### config.mk
export PLATFORM = asap7
export DESIGN_NAME = regfile_mp_flat
export DESIGN_NICKNAME = d
export VERILOG_FILES = /design/src/rtl/regfile_pkg.sv /design/src/rtl/regfile_if.sv /design/src/rtl/regfile_clear_fsm.sv /design/src/rtl/regfile_mp.sv /design/src/flat_wrapper.sv
export SDC_FILE = /design/constraint.sdc
export NUM_CORES = 1
export LEC_CHECK = 0
export ABC_CLOCK_PERIOD_IN_PS = 210
export BUFFER_PORTS_ARGS = -buffer_cell BUFx2_ASAP7_75t_R
export CAP_MARGIN = 20
export CORE_ASPECT_RATIO = 0.9
export CORE_UTILIZATION = 63
export CORNER = BC
export CTS_BUF_LIST = BUFx8_ASAP7_75t_R
export CTS_CLUSTER_DIAMETER = 20
export CTS_CLUSTER_SIZE = 20
export DETAILED_ROUTE_END_ITERATION = 16
export PLACE_DENSITY_LB_ADDON = 0.2
export SKIP_CTS_REPAIR_TIMING = 1
export SLEW_MARGIN = 10
export SYNTH_ARGS = -nofsm -noshare
export SYNTH_HDL_FRONTEND = slang
export SYNTH_SLANG_ARGS = --single-unit
export TNS_END_PERCENT = 1
### constraint.sdc
# times in ps, capacitances in fF
create_clock -name clk -period 210 [get_ports clk]
set_input_delay 42 -clock clk [delete_from_list [all_inputs] [get_ports clk]]
set_output_delay 42 -clock clk [all_outputs]
set_load 1 [all_outputs]
### src/rtl/regfile_pkg.sv
// regfile_pkg: shared types and default sizing for the multi-read-port register file.
package regfile_pkg;

  // Clear sequencer states: IDLE waits for clear_i, SWEEP zeroes one register per cycle.
  typedef enum logic {
    IDLE  = 1'b0,
    SWEEP = 1'b1
  } clearState_e;

  localparam int DEFAULT_DATA_WIDTH = 8;
  localparam int DEFAULT_ADDR_WIDTH = 3;
  localparam int DEFAULT_NUM_READ   = 2;

endpackage

### src/rtl/regfile_if.sv
// regfile_if: decode/writeback bus of the register file.
// The master side (pipeline) drives addresses and write data; the slave side
// (regfile_mp) returns read data, busy and write acknowledge.
interface regfile_if
  import regfile_pkg::*;
#(
  parameter int DATA_WIDTH = DEFAULT_DATA_WIDTH,
  parameter int ADDR_WIDTH = DEFAULT_ADDR_WIDTH,
  parameter int NUM_READ   = DEFAULT_NUM_READ
);

  logic                           wen_i;
  logic [ADDR_WIDTH-1:0]          regWrite_i;
  logic [DATA_WIDTH-1:0]          dataWrite_i;
  logic [NUM_READ*ADDR_WIDTH-1:0] regRead_i;
  logic [NUM_READ*DATA_WIDTH-1:0] dataRead_o;
  logic                           clear_i;
  logic                           busy_o;
  logic                           wack_o;

  modport master (
    output wen_i, regWrite_i, dataWrite_i, regRead_i, clear_i,
    input  dataRead_o, busy_o, wack_o
  );

  modport slave (
    input  wen_i, regWrite_i, dataWrite_i, regRead_i, clear_i,
    output dataRead_o, busy_o, wack_o
  );

endinterface

### src/rtl/regfile_clear_fsm.sv
// regfile_clear_fsm: sweeps every register address once, one per cycle,
// after clear_i is seen in IDLE. busy_o is high for exactly DEPTH cycles.
module regfile_clear_fsm
  import regfile_pkg::*;
#(
  parameter int ADDR_WIDTH = DEFAULT_ADDR_WIDTH
) (
  input  logic                  clk,
  input  logic                  rst_n_i,
  input  logic                  clear_i,
  output logic                  busy_o,
  output logic                  sweepWe,
  output logic [ADDR_WIDTH-1:0] sweepAddr
);

  localparam logic [ADDR_WIDTH-1:0] PTR_LAST = '1;
  localparam logic [ADDR_WIDTH-1:0] PTR_ONE  = {{(ADDR_WIDTH-1){1'b0}}, 1'b1};

  clearState_e           state;
  clearState_e           stateNext;
  logic [ADDR_WIDTH-1:0] ptr;
  logic [ADDR_WIDTH-1:0] ptrNext;

  // State and pointer registers; reset abandons any sweep in progress.
  always_ff @(posedge clk) begin
    if (!rst_n_i) begin
      state <= IDLE;
      ptr   <= '0;
    end else begin
      state <= stateNext;
      ptr   <= ptrNext;
    end
  end

  // Next state: start on clear_i, walk the pointer, leave after the last address.
  always_comb begin
    stateNext = state;
    ptrNext   = ptr;
    case (state)
      IDLE: begin
        if (clear_i) begin
          stateNext = SWEEP;
          ptrNext   = '0;
        end
      end
      SWEEP: begin
        ptrNext = ptr + PTR_ONE;
        if (ptr == PTR_LAST) begin
          stateNext = IDLE;
        end
      end
      default: begin
        stateNext = IDLE;
        ptrNext   = '0;
      end
    endcase
  end

  assign busy_o    = (state == SWEEP);
  assign sweepWe   = (state == SWEEP);
  assign sweepAddr = ptr;

endmodule

### src/rtl/regfile_mp.sv
// regfile_mp: one synchronous write port, NUM_READ combinational read ports with
// write-to-read bypass, and a clear sweep that zeroes the array without reset.
// Optional build macro REGFILE_ZERO_REG_EN hardwires register 0 to zero.
module regfile_mp
  import regfile_pkg::*;
#(
  parameter int DATA_WIDTH = DEFAULT_DATA_WIDTH,
  parameter int ADDR_WIDTH = DEFAULT_ADDR_WIDTH,
  parameter int NUM_READ   = DEFAULT_NUM_READ
) (
  input logic      clk,
  input logic      rst_n_i,
  regfile_if.slave bus
);

  localparam int DEPTH = 1 << ADDR_WIDTH;

  logic [DATA_WIDTH-1:0]          regArray [DEPTH];
  logic [NUM_READ*DATA_WIDTH-1:0] readFlat;
  logic [ADDR_WIDTH-1:0]          sweepAddr;
  logic                           sweepWe;
  logic                           busy;
  logic                           writeAllowed;
  logic                           wrAccept;
  logic                           wackReg;

`ifdef REGFILE_ZERO_REG_EN
  assign writeAllowed = (bus.regWrite_i != '0);
`else
  assign writeAllowed = 1'b1;
`endif

  // Writes are dropped while the sweep owns the array.
  assign wrAccept = bus.wen_i && !busy && writeAllowed;

  regfile_clear_fsm #(
    .ADDR_WIDTH(ADDR_WIDTH)
  ) uClearFsm (
    .clk      (clk),
    .rst_n_i  (rst_n_i),
    .clear_i  (bus.clear_i),
    .busy_o   (busy),
    .sweepWe  (sweepWe),
    .sweepAddr(sweepAddr)
  );

  // Storage: sweep zeroing and pipeline writes never coincide (writes need !busy).
  always_ff @(posedge clk) begin
    if (!rst_n_i) begin
      for (int i = 0; i < DEPTH; i++) begin
        regArray[i] <= '0;
      end
    end else begin
      if (sweepWe) begin
        regArray[sweepAddr] <= '0;
      end
      if (wrAccept) begin
        regArray[bus.regWrite_i] <= bus.dataWrite_i;
      end
    end
  end

  // Write acknowledge: one-cycle pulse after each accepted write.
  always_ff @(posedge clk) begin
    if (!rst_n_i) begin
      wackReg <= 1'b0;
    end else begin
      wackReg <= wrAccept;
    end
  end

  // Per-port read mux: hardwired zero, then same-cycle bypass, then stored value.
  generate
    for (genvar gi = 0; gi < NUM_READ; gi++) begin : gReadPort
      logic [ADDR_WIDTH-1:0] rdAddr;
      logic                  bypass;
      logic                  forceZero;

      assign rdAddr = bus.regRead_i[gi*ADDR_WIDTH +: ADDR_WIDTH];
      assign bypass = wrAccept && (bus.regWrite_i == rdAddr);
`ifdef REGFILE_ZERO_REG_EN
      assign forceZero = (rdAddr == '0);
`else
      assign forceZero = 1'b0;
`endif
      assign readFlat[gi*DATA_WIDTH +: DATA_WIDTH] =
        forceZero ? '0 : (bypass ? bus.dataWrite_i : regArray[rdAddr]);
    end
  endgenerate

  assign bus.dataRead_o = readFlat;
  assign bus.busy_o     = busy;
  assign bus.wack_o     = wackReg;

endmodule

### src/flat_wrapper.sv
// flat-port wrapper written by rule: the top's interface ports become plain ports
module regfile_mp_flat import regfile_pkg::*;
#(
  parameter int DATA_WIDTH = DEFAULT_DATA_WIDTH,
  parameter int ADDR_WIDTH = DEFAULT_ADDR_WIDTH,
  parameter int NUM_READ   = DEFAULT_NUM_READ
)
  (clk, rst_n_i, bus_wen_i, bus_regWrite_i, bus_dataWrite_i, bus_regRead_i, bus_clear_i, bus_dataRead_o, bus_busy_o, bus_wack_o);
  regfile_if #(.DATA_WIDTH(DATA_WIDTH), .ADDR_WIDTH(ADDR_WIDTH), .NUM_READ(NUM_READ)) bus_i ();
  input logic clk;
  input logic rst_n_i;
  input wire logic [$bits(bus_i.wen_i)-1:0] bus_wen_i;
  input wire logic [$bits(bus_i.regWrite_i)-1:0] bus_regWrite_i;
  input wire logic [$bits(bus_i.dataWrite_i)-1:0] bus_dataWrite_i;
  input wire logic [$bits(bus_i.regRead_i)-1:0] bus_regRead_i;
  input wire logic [$bits(bus_i.clear_i)-1:0] bus_clear_i;
  output wire logic [$bits(bus_i.dataRead_o)-1:0] bus_dataRead_o;
  output wire logic [$bits(bus_i.busy_o)-1:0] bus_busy_o;
  output wire logic [$bits(bus_i.wack_o)-1:0] bus_wack_o;
  assign bus_i.wen_i = bus_wen_i;
  assign bus_i.regWrite_i = bus_regWrite_i;
  assign bus_i.dataWrite_i = bus_dataWrite_i;
  assign bus_i.regRead_i = bus_regRead_i;
  assign bus_i.clear_i = bus_clear_i;
  assign bus_dataRead_o = bus_i.dataRead_o;
  assign bus_busy_o = bus_i.busy_o;
  assign bus_wack_o = bus_i.wack_o;
  regfile_mp #(.DATA_WIDTH(DATA_WIDTH), .ADDR_WIDTH(ADDR_WIDTH), .NUM_READ(NUM_READ)) u_core (.clk(clk), .rst_n_i(rst_n_i), .bus(bus_i));
endmodule
==> reports/results.tsv, run 1 <==
metric	value	unit
most common cell after layout, fill and taps aside	OA211x2	
Initial Utilization	64.0	%
Filler cells	615	
via/cell ratio	7.97	
Power Dens Cells	14000	mW/mm^2
DRT Wirelength	1900	um
cells along the critical path	BUFx6f -> AND5x2 -> AND2x2 -> AO31x2 -> BUFx3	
Cells after DPL	746	
Core Area	118	um^2
Slew @ Worst Pin	80.3	ps
yosys warns	1	
global route overflow	0	
gpl congestion	0.588	
fmax	4.40	GHz
drc violations	0	
CP Max Fanout	8	
Worst Hold Launch	bus_dataWrite_i[2]	
DP Worst Slack	-15.0	ps
path depth of the worst reg2reg path	8	
sequential area share after synthesis	26.6	%
skew final	2.67	ps
part of the power in the clock network	35.0	%
M3 WL	958	um
Via Count	6107	
Inserted Clock Buffers	9	
unique cell type count in the Yosys netlist	27	
Critical-path top delay cell	DFFHQNx2	
Crit path required time	168	ps
Internal	840	uW
DR WL M4	273	um
share of cells above drive strength 1	45.1	%
failing checks	setup timing	
post-detailed-route count of antenna-violating nets	0	
CTS H-tree lvls	3	
worst path arrival time	185	ps
Netlist Area Pre-Place	75.5	um^2
first-pass GRT wire length	2830	um
switching share of power	29.5	%
Tcrit/Tclk final	108	%
Hold Fails Final Rpt	0	
crit path from	u_core.uClearFsm.busy_o$_SDFF_PN0_	
wire per inst	2.48	um
status	finished, violations left	
setup ws final	-17.0	ps
final period demand of the worst path	227	ps
kind of critical path	flip-flop to primary output	
area grow syn2layout	13.1	%
port bufs	38	
most frequent cells in the layout	OA211x2 (81), NAND2x1 (73), AND2x2 (72)	
IO Pins	39	
Leak	60.5	nW
Total Routing Usage GR	13.8	%
final setup vio count	32	
largest net degree at the start of global routing	56	
synthesized netlist cell count	639	
Reg-to-Reg Start	u_core.uClearFsm.busy_o$_SDFF_PN0_	
CTS tree	built	
RSZ-0062 raised after global routing	true	
Switch Pwr	352	uW
reg-to-reg endpoint	u_core.regArray[3][3]$_SDFFCE_PN0P_	
Die X	13.5	um
Finished Layout Cells	766	
syn avg cell area	0.118	um^2
DRT iter0 DRCs	108	
Peak VDD IR	5560	uV
clock sinks	69	
Hold WC Path Type	input port to flip-flop	
post-synthesis net count	660	
startpoint types	flip-flop	
clk buf depth	2	
row cnt	38	
Chip Height	12.4	um
DRT M2 WL	638	um
vias in the first global route	5447	
max-slew violation count	0	
DP HPWL	1370	um
Pre-antenna DRT Iters	4	
Reg clk slew, reported paths	12	ps
# diodes	0	
Critical Path End Type	primary output	
Reg power frac	42.2	%
die area	168	um^2
Seq. cell area	20.1	um^2
Worst slew margin	74.9	%
#FFs+latches synth	69	
end point of the critical path	bus_dataRead_o[6]	
Layout Nets	707	
multi-input gate area in the final layout	49.5	um^2
Skew-Pair Late Insertion Delay	41	ps
maxcap violations	0	
Logic pwr share	22.8	%
Crit path largest cell delay	45	ps
Reg2Reg Setup Slack	-12	ps
CTS Root Cell	BUFx8	
==> metrics by stage <==
stage / setup TNS [ps] / power, mW / cell area [um^2] / util (%) / hold slack [ps]
2_1_floorplan: 0 / 0.700 / 75.5 / - / 53.3
3_3_place_gp: -216 / 0.766 / 81.2 / 68.8 / 56.5
3_5_place_dp: -261 / 0.768 / 81.2 / 68.8 / 56.6
4_1_cts: -421 / 1.17 / 83.3 / 70.6 / 31.0
5_1_grt: -474 / 1.21 / 85.4 / 72.4 / 29.1
6_report: -368 / 1.19 / 85.4 / 72.4 / 32.1
==> synthesized netlist by cell type, drive strengths merged <==
master / instances / share of area (%)
AND5: 6 / 1.6
INV: 63 / 3.7
AND3: 42 / 4.9
AO21: 66 / 8.0
OA211: 81 / 13
OR3: 40 / 4.6
AO31: 16 / 4.9
AO22: 2 / 0.39
AND4: 3 / 0.41
OAI21: 2 / 0.31
AOI211: 1 / 0.23
DFFHQN: 69 / 27
BUF: 48 / 5.0
AND2: 76 / 8.8
XNOR2: 6 / 1.3
AOI221: 16 / 4.3
NOR2: 22 / 2.5
NAND2: 74 / 8.6
NAND3: 3 / 0.81
OA21: 3 / 0.41
==> critical path, delay by kind of cell, from the launching register on <==
kind	cells	cell delay (ps)
AOI/OAI and AO/OA	1	17
buffers and inverters	2	28
DFF	1	45
and+or+nand+nor	2	50
==> power groups by stage <==
stage	Clock, mW	Combinational, mW	Sequential (mW)
3_3_place_gp	0	0.247	0.519
6_report	0.417	0.271	0.503
2_1_floorplan	0	0.182	0.518
5_1_grt	0.433	0.279	0.503
3_5_place_dp	0	0.249	0.519
4_1_cts	0.415	0.250	0.504
==> final cells by class <==
| cell class | count | area share [%] |
|---|---|---|
| Clock inverter | 6 | 0.563 |
| Multi-Input combinational cell | 459 | 57.9 |
| Inverter | 63 | 3.33 |
| Tap cell | 76 | 2.60 |
| Clock buffer | 9 | 1.84 |
| Sequential cell | 69 | 23.6 |
| Timing Repair Buffer | 84 | 10.2 |
==> registers in the layout (all words and copies together), names as in the netlist <==
| signal | count |
|---|---|
| u_core.regArray | 64 |
| u_core.uClearFsm.sweepAddr | 3 |
| u_core.bus.wack_o | 1 |
| u_core.uClearFsm.busy_o | 1 |
==> per-layer routing <==
metal	track usage [%]	share of wire, %	vias to the layer above
M1	-	-	2329
M7	0	0	-
M2	31.7	34	3213
M5	2.21	1.7	0
M6	0	0	0
M4	3.94	14	42
M3	29.0	50	523
==> how the worst min path moves through the flow <==
stage                                                to  slack (ps)  depth (start not counted)
floorplan           u_core.regArray[0][0]$_SDFFCE_PN0P_          53                          2
global placement    u_core.regArray[3][1]$_SDFFCE_PN0P_          56                          2
detailed placement  u_core.regArray[3][7]$_SDFFCE_PN0P_          57                          2
CTS                  u_core.uClearFsm.busy_o$_SDFF_PN0_          31                          4
global route        u_core.regArray[1][3]$_SDFFCE_PN0P_          29                          3
finish              u_core.regArray[0][2]$_SDFFCE_PN0P_          32                          3
==> logic make-up (layout without fill, tap and decap cells) <==
group                     after synthesis  count (layout)  synth area share, %
xor gates and xnor gates                6               6                 1.27
buffers and inverters                 111             162                 8.75
and+or+nand+nor                       266             266                 32.3
DFF                                    69              69                 26.6
AOI/OAI and AO/OA                     187             187                 31.1
Power figures use the tool's default switching activity.
==> run 2, diff against run 1 <==
--- a/config.mk
+++ b/config.mk
@@ -8,8 +8,10 @@
 export ABC_CLOCK_PERIOD_IN_PS = 210
 export BUFFER_PORTS_ARGS = -buffer_cell BUFx2_ASAP7_75t_R
 export CAP_MARGIN = 20
+export CELL_PAD_IN_SITES_DETAIL_PLACEMENT = 0
+export CELL_PAD_IN_SITES_GLOBAL_PLACEMENT = 2
 export CORE_ASPECT_RATIO = 0.9
-export CORE_UTILIZATION = 63
+export CORE_UTILIZATION = 41
 export CORNER = BC
 export CTS_BUF_LIST = BUFx8_ASAP7_75t_R
 export CTS_CLUSTER_DIAMETER = 20
==> run 2 against run 1 <==
Effect of this change: the flow still finishes with violations (setup timing); clock power up 5.0%; non-clock buffer count up 1; critical path depth unchanged; combinational power up 4%; global-route usage down 3.5 points; clock skew down 0.25 ps; sequential cell count unchanged; sequential power about the same; via count up 1.9%.
==> reports/results.tsv, run 2 (synthesis results as in run 1) <==
metric	value	unit	change
Power Dens Cells	14100	mW/mm^2	was 14,000 mW/mm^2
final instance area	87.0	um^2	was 85.4 um^2
max-slew violation count	0		unchanged
CTS H-tree lvls	3		unchanged
Switch Pwr	371	uW	was 352 uW
CTS tree	built		unchanged
Slew @ Worst Pin	94.7	ps	was 80.3 ps
DP HPWL	1510	um	was 1370 um
Hold Fails Final Rpt	0		unchanged
wire per inst	2.77	um	was 2.48 um
Hold WC Path Type	input port to flip-flop		unchanged
max reg flops	64		unchanged
share of cells above drive strength 1	45.7	%	was 45.1%
maxcap violations	0		unchanged
port bufs	38		unchanged
Critical Path End Type	primary output		unchanged
Layout Nets	708		was 707
Chip Height	14.9	um	was 12.4 um
via/cell ratio	7.92		was 7.97
Initial Utilization	41.7	%	was 64.0%
RSZ-0062 raised after global routing	true		unchanged
multi-input gate area in the final layout	49.5	um^2	about the same
Logic pwr share	23.1	%	was 22.8%
DRT Wirelength	2180	um	was 1900 um
Crit path required time	168	ps	about the same
worst path arrival time	187	ps	was 185 ps
skew final	2.42	ps	was 2.67 ps
DR WL M4	202	um	was 273 um
die area	243	um^2	was 168 um^2
largest net degree at the start of global routing	65		was 56
switching share of power	30.3	%	was 29.5%
Worst Hold Margin	31.9	ps	was 32.1 ps
setup ws final	-18.8	ps	was -17.0 ps
clock sinks	69		unchanged
DP Worst Slack	-19.0	ps	was -15.0 ps
clk buf depth	2		unchanged
Post-DP Area	81.6	um^2	was 81.2 um^2
M3 WL	1030	um	was 958 um
area grow syn2layout	15.2	%	was 13.1%
status	finished, violations left		unchanged
global route overflow	0		unchanged
Leak	61.7	nW	was 60.5 nW
Die X	16.3	um	was 13.5 um
gpl congestion	0.574		was 0.588
Skew-Pair Late Insertion Delay	42	ps	was 41 ps
setup TNS	-358	ps	was -368 ps
Via Count	6223		was 6,107
first-pass GRT wire length	3030	um	was 2830 um
most common cell after layout, fill and taps aside	OA211x2		unchanged
post-detailed-route count of antenna-violating nets	0		unchanged
Seq. cell area	20.2	um^2	was 20.1 um^2
PnR Total Power	1.22	mW	was 1.19 mW
Total Routing Usage GR	10.3	%	was 13.8%
Pre-antenna DRT Iters	6		was 4
CP Max Fanout	8		unchanged
Inserted Clock Buffers	9		unchanged
Reg-to-Reg Start	u_core.uClearFsm.busy_o$_SDFF_PN0_		unchanged
Core Area	181	um^2	was 118 um^2
vias in the first global route	5333		was 5,447
part of the power in the clock network	35.8	%	was 35.0%
final period demand of the worst path	229	ps	was 227 ps
DRT M2 WL	905	um	was 638 um
Peak VDD IR	5460	uV	was 5560 uV
most frequent cells in the layout	OA211x2 (81), AND2x2 (74), NAND2x1 (71)		was OA211x2 (81), NAND2x1 (73), AND2x2 (72)
largest register by flop count	u_core.regArray		unchanged
Reg clk slew, reported paths	14	ps	was 12 ps
DRT iter0 DRCs	140		was 108
kind of critical path	flip-flop to primary output		unchanged
Internal	853	uW	was 840 uW
final setup vio count	32		unchanged
Worst Hold Launch	bus_dataWrite_i[2]		unchanged
Worst slew margin	70.4	%	was 74.9%
Reg power frac	41.1	%	was 42.2%
Filler cells	942		was 615
crit path from	u_core.uClearFsm.busy_o$_SDFF_PN0_		unchanged
fmax	4.37	GHz	was 4.40 GHz
Tcrit/Tclk final	109	%	was 108%
failing checks	setup timing		unchanged
CTS Root Cell	BUFx8		unchanged
IO Pins	39		unchanged
drc violations	0		unchanged
startpoint types	flip-flop		unchanged
# diodes	0		unchanged
row cnt	47		was 38
## run 2: power groups by stage
stage | Sequential (mW) | Combinational [mW] | Clock [mW]
4_1_cts | 0.503 | 0.252 | 0.444
3_5_place_dp | 0.519 | 0.252 | 0
5_1_grt | 0.503 | 0.292 | 0.458
6_report | 0.503 | 0.282 | 0.438
3_3_place_gp | 0.519 | 0.252 | 0
2_1_floorplan | 0.518 | 0.182 | 0
## run 2: routing by layer
layer / vias to the layer above / part of all wire (%) / global-route usage (%)
M5: 0 / 1.8 / 2.21
M3: 414 / 47 / 19.5
M7: - / 0 / 0
M6: 0 / 0 / 0
M1: 2332 / - / -
M2: 3440 / 42 / 26.0
M4: 37 / 9.3 / 2.12
## run 2: worst max-delay path: stages (launching register included)
cell and delay, ps:
DFFHQNx2 46, BUFx6f 16, AND5x2 33, AND2x2 19, AO31x2 17, BUFx3 12
## run 2: cell type report
class,count,area share (%)
multi-input cells,459,56.9
flip-flops and latches,69,23.2
repair buffers,85,10.9
inverters,63,3.27
well taps,94,3.15
clock buffers,9,1.81
clock inverters,7,0.721
## run 2: path summary, 6_finish.rpt
check        slack [ps]                             endpoint  cells after the start
max reg2reg          -9  u_core.regArray[5][4]$_SDFFCE_PN0P_                      7
min                  32  u_core.regArray[6][2]$_SDFFCE_PN0P_                      3
max                 -19                   bus_dataRead_o[13]                      5
min reg2reg          58  u_core.regArray[7][2]$_SDFFCE_PN0P_                      2
## run 2: metrics by stage
stage,utilization (%),instances
5_1_grt,48.1,786
6_report,48.1,786
3_5_place_dp,45.1,759
2_1_floorplan,-,639
4_1_cts,46.3,775
3_3_place_gp,45.1,759
==> run 3, diff against run 2 <==
--- a/config.mk
+++ b/config.mk
@@ -5,7 +5,7 @@
 export SDC_FILE = /design/constraint.sdc
 export NUM_CORES = 1
 export LEC_CHECK = 0
-export ABC_CLOCK_PERIOD_IN_PS = 210
+export ABC_CLOCK_PERIOD_IN_PS = 260
 export BUFFER_PORTS_ARGS = -buffer_cell BUFx2_ASAP7_75t_R
 export CAP_MARGIN = 20
 export CELL_PAD_IN_SITES_DETAIL_PLACEMENT = 0
==> constraint.sdc (replaced) <==
# times in ps, capacitances in fF
create_clock -name clk -period 260 [get_ports clk]
set_input_delay 52 -clock clk [delete_from_list [all_inputs] [get_ports clk]]
set_output_delay 52 -clock clk [all_outputs]
set_load 1 [all_outputs]
==> run 3 against run 2 <==
Effect of this change: the flow still finishes with violations (setup timing); combinational power fell by 31%; critical path type unchanged; sequential cell count did not move; via count fell by 2.5%; total power fell by 22%; critical endpoint is now bus_dataRead_o[14]; setup slack improved by 18 ps; non-clock buffer count fell by 21; utilization fell by 2.6 points; global-route usage rose by 0.10 points; routed wire length fell by 3.4%; clock power fell by 19%; first-iteration DRC count rose by 7.1%.
==> reports/results.tsv, run 3 (synthesis results as in run 1) <==
metric	value	unit	change
clock sinks	69		unchanged
Worst slew margin	69.6	%	was 70.4%
DR WL M4	153	um	was 202 um
cells along the critical path	AND5x1 -> AND2x2 -> AO31x2 -> BUFx2		was BUFx6f -> AND5x2 -> AND2x2 -> AO31x2 -> BUFx3
M3 Use GR	20.5	%	was 19.5%
final instance area	82.2	um^2	was 87.0 um^2
skew final	2.50	ps	was 2.42 ps
CTS H-tree lvls	3		unchanged
max reg flops	64		unchanged
CP Max Fanout	8		unchanged
clk buf depth	2		unchanged
largest net degree at the start of global routing	65		unchanged
fmax	3.83	GHz	
Chip Height	14.9	um	unchanged
Internal	664	uW	was 853 uW
setup TNS	-2.67	ps	was -358 ps
grt M2 use	25.6	%	was 26.0%
kind of critical path	flip-flop to primary output		unchanged
Logic pwr share	20.3	%	was 23.1%
Skew-Pair Late Insertion Delay	41	ps	was 42 ps
first-pass GRT wire length	3080	um	was 3030 um
DP HPWL	1570	um	was 1510 um
RSZ-0062 raised after global routing	true		unchanged
Hold Fails Final Rpt	0		unchanged
Hold WC Path Type	input port to flip-flop		unchanged
Leak	56.7	nW	was 61.7 nW
global route overflow	0		unchanged
Switch Pwr	292	uW	was 371 uW
Crit path largest cell delay	57	ps	was 46 ps
final period demand of the worst path	261	ps	
share of cells above drive strength 1	42.6	%	was 45.7%
area grow syn2layout	8.90	%	was 15.2%
maxcap violations	0		unchanged
vias in the first global route	5241		was 5,333
Core Area	181	um^2	unchanged
Critical-path top delay cell	DFFHQNx1		was DFFHQNx2
CP bufs+invs	1		was 2
Post-DP Area	80.0	um^2	was 81.6 um^2
# diodes	0		unchanged
max-slew violation count	0		unchanged
Critical Path End Type	primary output		unchanged
most common cell after layout, fill and taps aside	OA211x2		unchanged
Tcrit/Tclk final	100	%	
via/cell ratio	7.93		was 7.92
Inserted Clock Buffers	9		unchanged
drc violations	0		unchanged
CTS Root Cell	BUFx8		unchanged
CTS tree	built		unchanged
die area	243	um^2	unchanged
largest register by flop count	u_core.regArray		unchanged
DRT iter0 DRCs	150		was 140
grt M4 use	2.07	%	was 2.12%
final setup vio count	7		was 32
PnR Total Power	955	uW	was 1.22 mW
DRT M2 WL	897	um	was 905 um
Pre-antenna DRT Iters	4		was 6
cell family with most CP delay	simple AND/OR/NAND/NOR gates		unchanged
IO Pins	39		unchanged
Reg clk slew, reported paths	13	ps	was 14 ps
gpl congestion	0.592		was 0.574
worst path arrival time	209	ps	was 187 ps
Peak VDD IR	3860	uV	was 5460 uV
row cnt	47		unchanged
DRT Wirelength	2100	um	was 2180 um
port bufs	38		unchanged
Total Routing Usage GR	10.4	%	was 10.3%
M3 WL	1020	um	was 1030 um
Layout Nets	687		was 708
Via Count	6069		was 6,223
most frequent cells in the layout	OA211x2 (81), AND2x2 (76), NAND2x1 (74)		was OA211x2 (81), AND2x2 (74), NAND2x1 (71)
Initial Utilization	41.7	%	unchanged
part of the power in the clock network	37.1	%	was 35.8%
setup ws final	-0.935	ps	was -18.8 ps
Slew @ Worst Pin	97.3	ps	was 94.7 ps
Die X	16.3	um	unchanged
Reg power frac	42.6	%	was 41.1%
status	finished, violations left		unchanged
switching share of power	30.5	%	was 30.3%
startpoint types	flip-flop		unchanged
Worst Hold Margin	41.9	ps	was 31.9 ps
Power Dens Cells	11600	mW/mm^2	was 14,100 mW/mm^2
post-detailed-route count of antenna-violating nets	0		unchanged
Crit path required time	208	ps	was 168 ps
wire per inst	2.75	um	was 2.77 um
failing checks	setup timing		unchanged
GR peak layer	M2		unchanged
==> run 3: changes by cell type in the layout (fill, tap and decap cells not counted), sizes merged <==
cell	previous run	this run
BUF	94	73
==> run 3: layout make-up <==
type	instances	area, um^2
clock buffer	9	1.57
inverter	63	2.83
multi-input combinational	459	48.8
clock inverter	7	0.612
sequential	69	20.1
timing repair buffer	64	5.57
fill	991	98.7
tap	94	2.74
==> run 3: path summary, 6_finish.rpt <==
| kind | start | to | slack (ps) | depth (start not counted) |
|---|---|---|---|---|
| min reg2reg | u_core.regArray[7][2]$_SDFFCE_PN0P_ | u_core.regArray[7][2]$_SDFFCE_PN0P_ | 59 | 2 |
| max reg2reg | u_core.uClearFsm.busy_o$_SDFF_PN0_ | u_core.regArray[5][3]$_SDFFCE_PN0P_ | 41 | 6 |
| max | u_core.uClearFsm.busy_o$_SDFF_PN0_ | bus_dataRead_o[14] | -0.9 | 4 |
| min | bus_clear_i | u_core.uClearFsm.busy_o$_SDFF_PN0_ | 42 | 4 |
==> run 3: metal layers <==
metal	share of wire, %	vias up
M5	1.8	0
M2	43	3427
M3	48	324
M6	0	0
M1	-	2290
M4	7.3	28
M7	0	-
==> run 3: power groups by stage <==
stage                     Sequential [mW]  Combinational (mW)  Clock [mW]
after floorplan                     0.419               0.147           0
after global placement              0.420               0.193           0
after detailed placement            0.420               0.193           0
after CTS                           0.407               0.194       0.357
after global routing                0.407               0.202       0.368
final                               0.407               0.194       0.354
==> run 3: per-stage QoR <==
| stage | setup WS (ps) | instances | utilization [%] |
|---|---|---|---|
| floorplan | 31.9 | 639 | - |
| global placement | 7.83 | 749 | 44.2 |
| detailed placement | 9.95 | 749 | 44.2 |
| CTS | -0.880 | 765 | 45.5 |
| global route | -7.27 | 765 | 45.5 |
| finish | -0.935 | 765 | 45.5 |
==> run 3: worst reg2reg max path, stage delays in order, from the launching register on <==
cell and delay [ps]:
DFFHQNx1 55, BUFx6f 27, NAND3x2 18, INVx3 24, AND3x1 36, OAI21x1 33
AO21x1 19
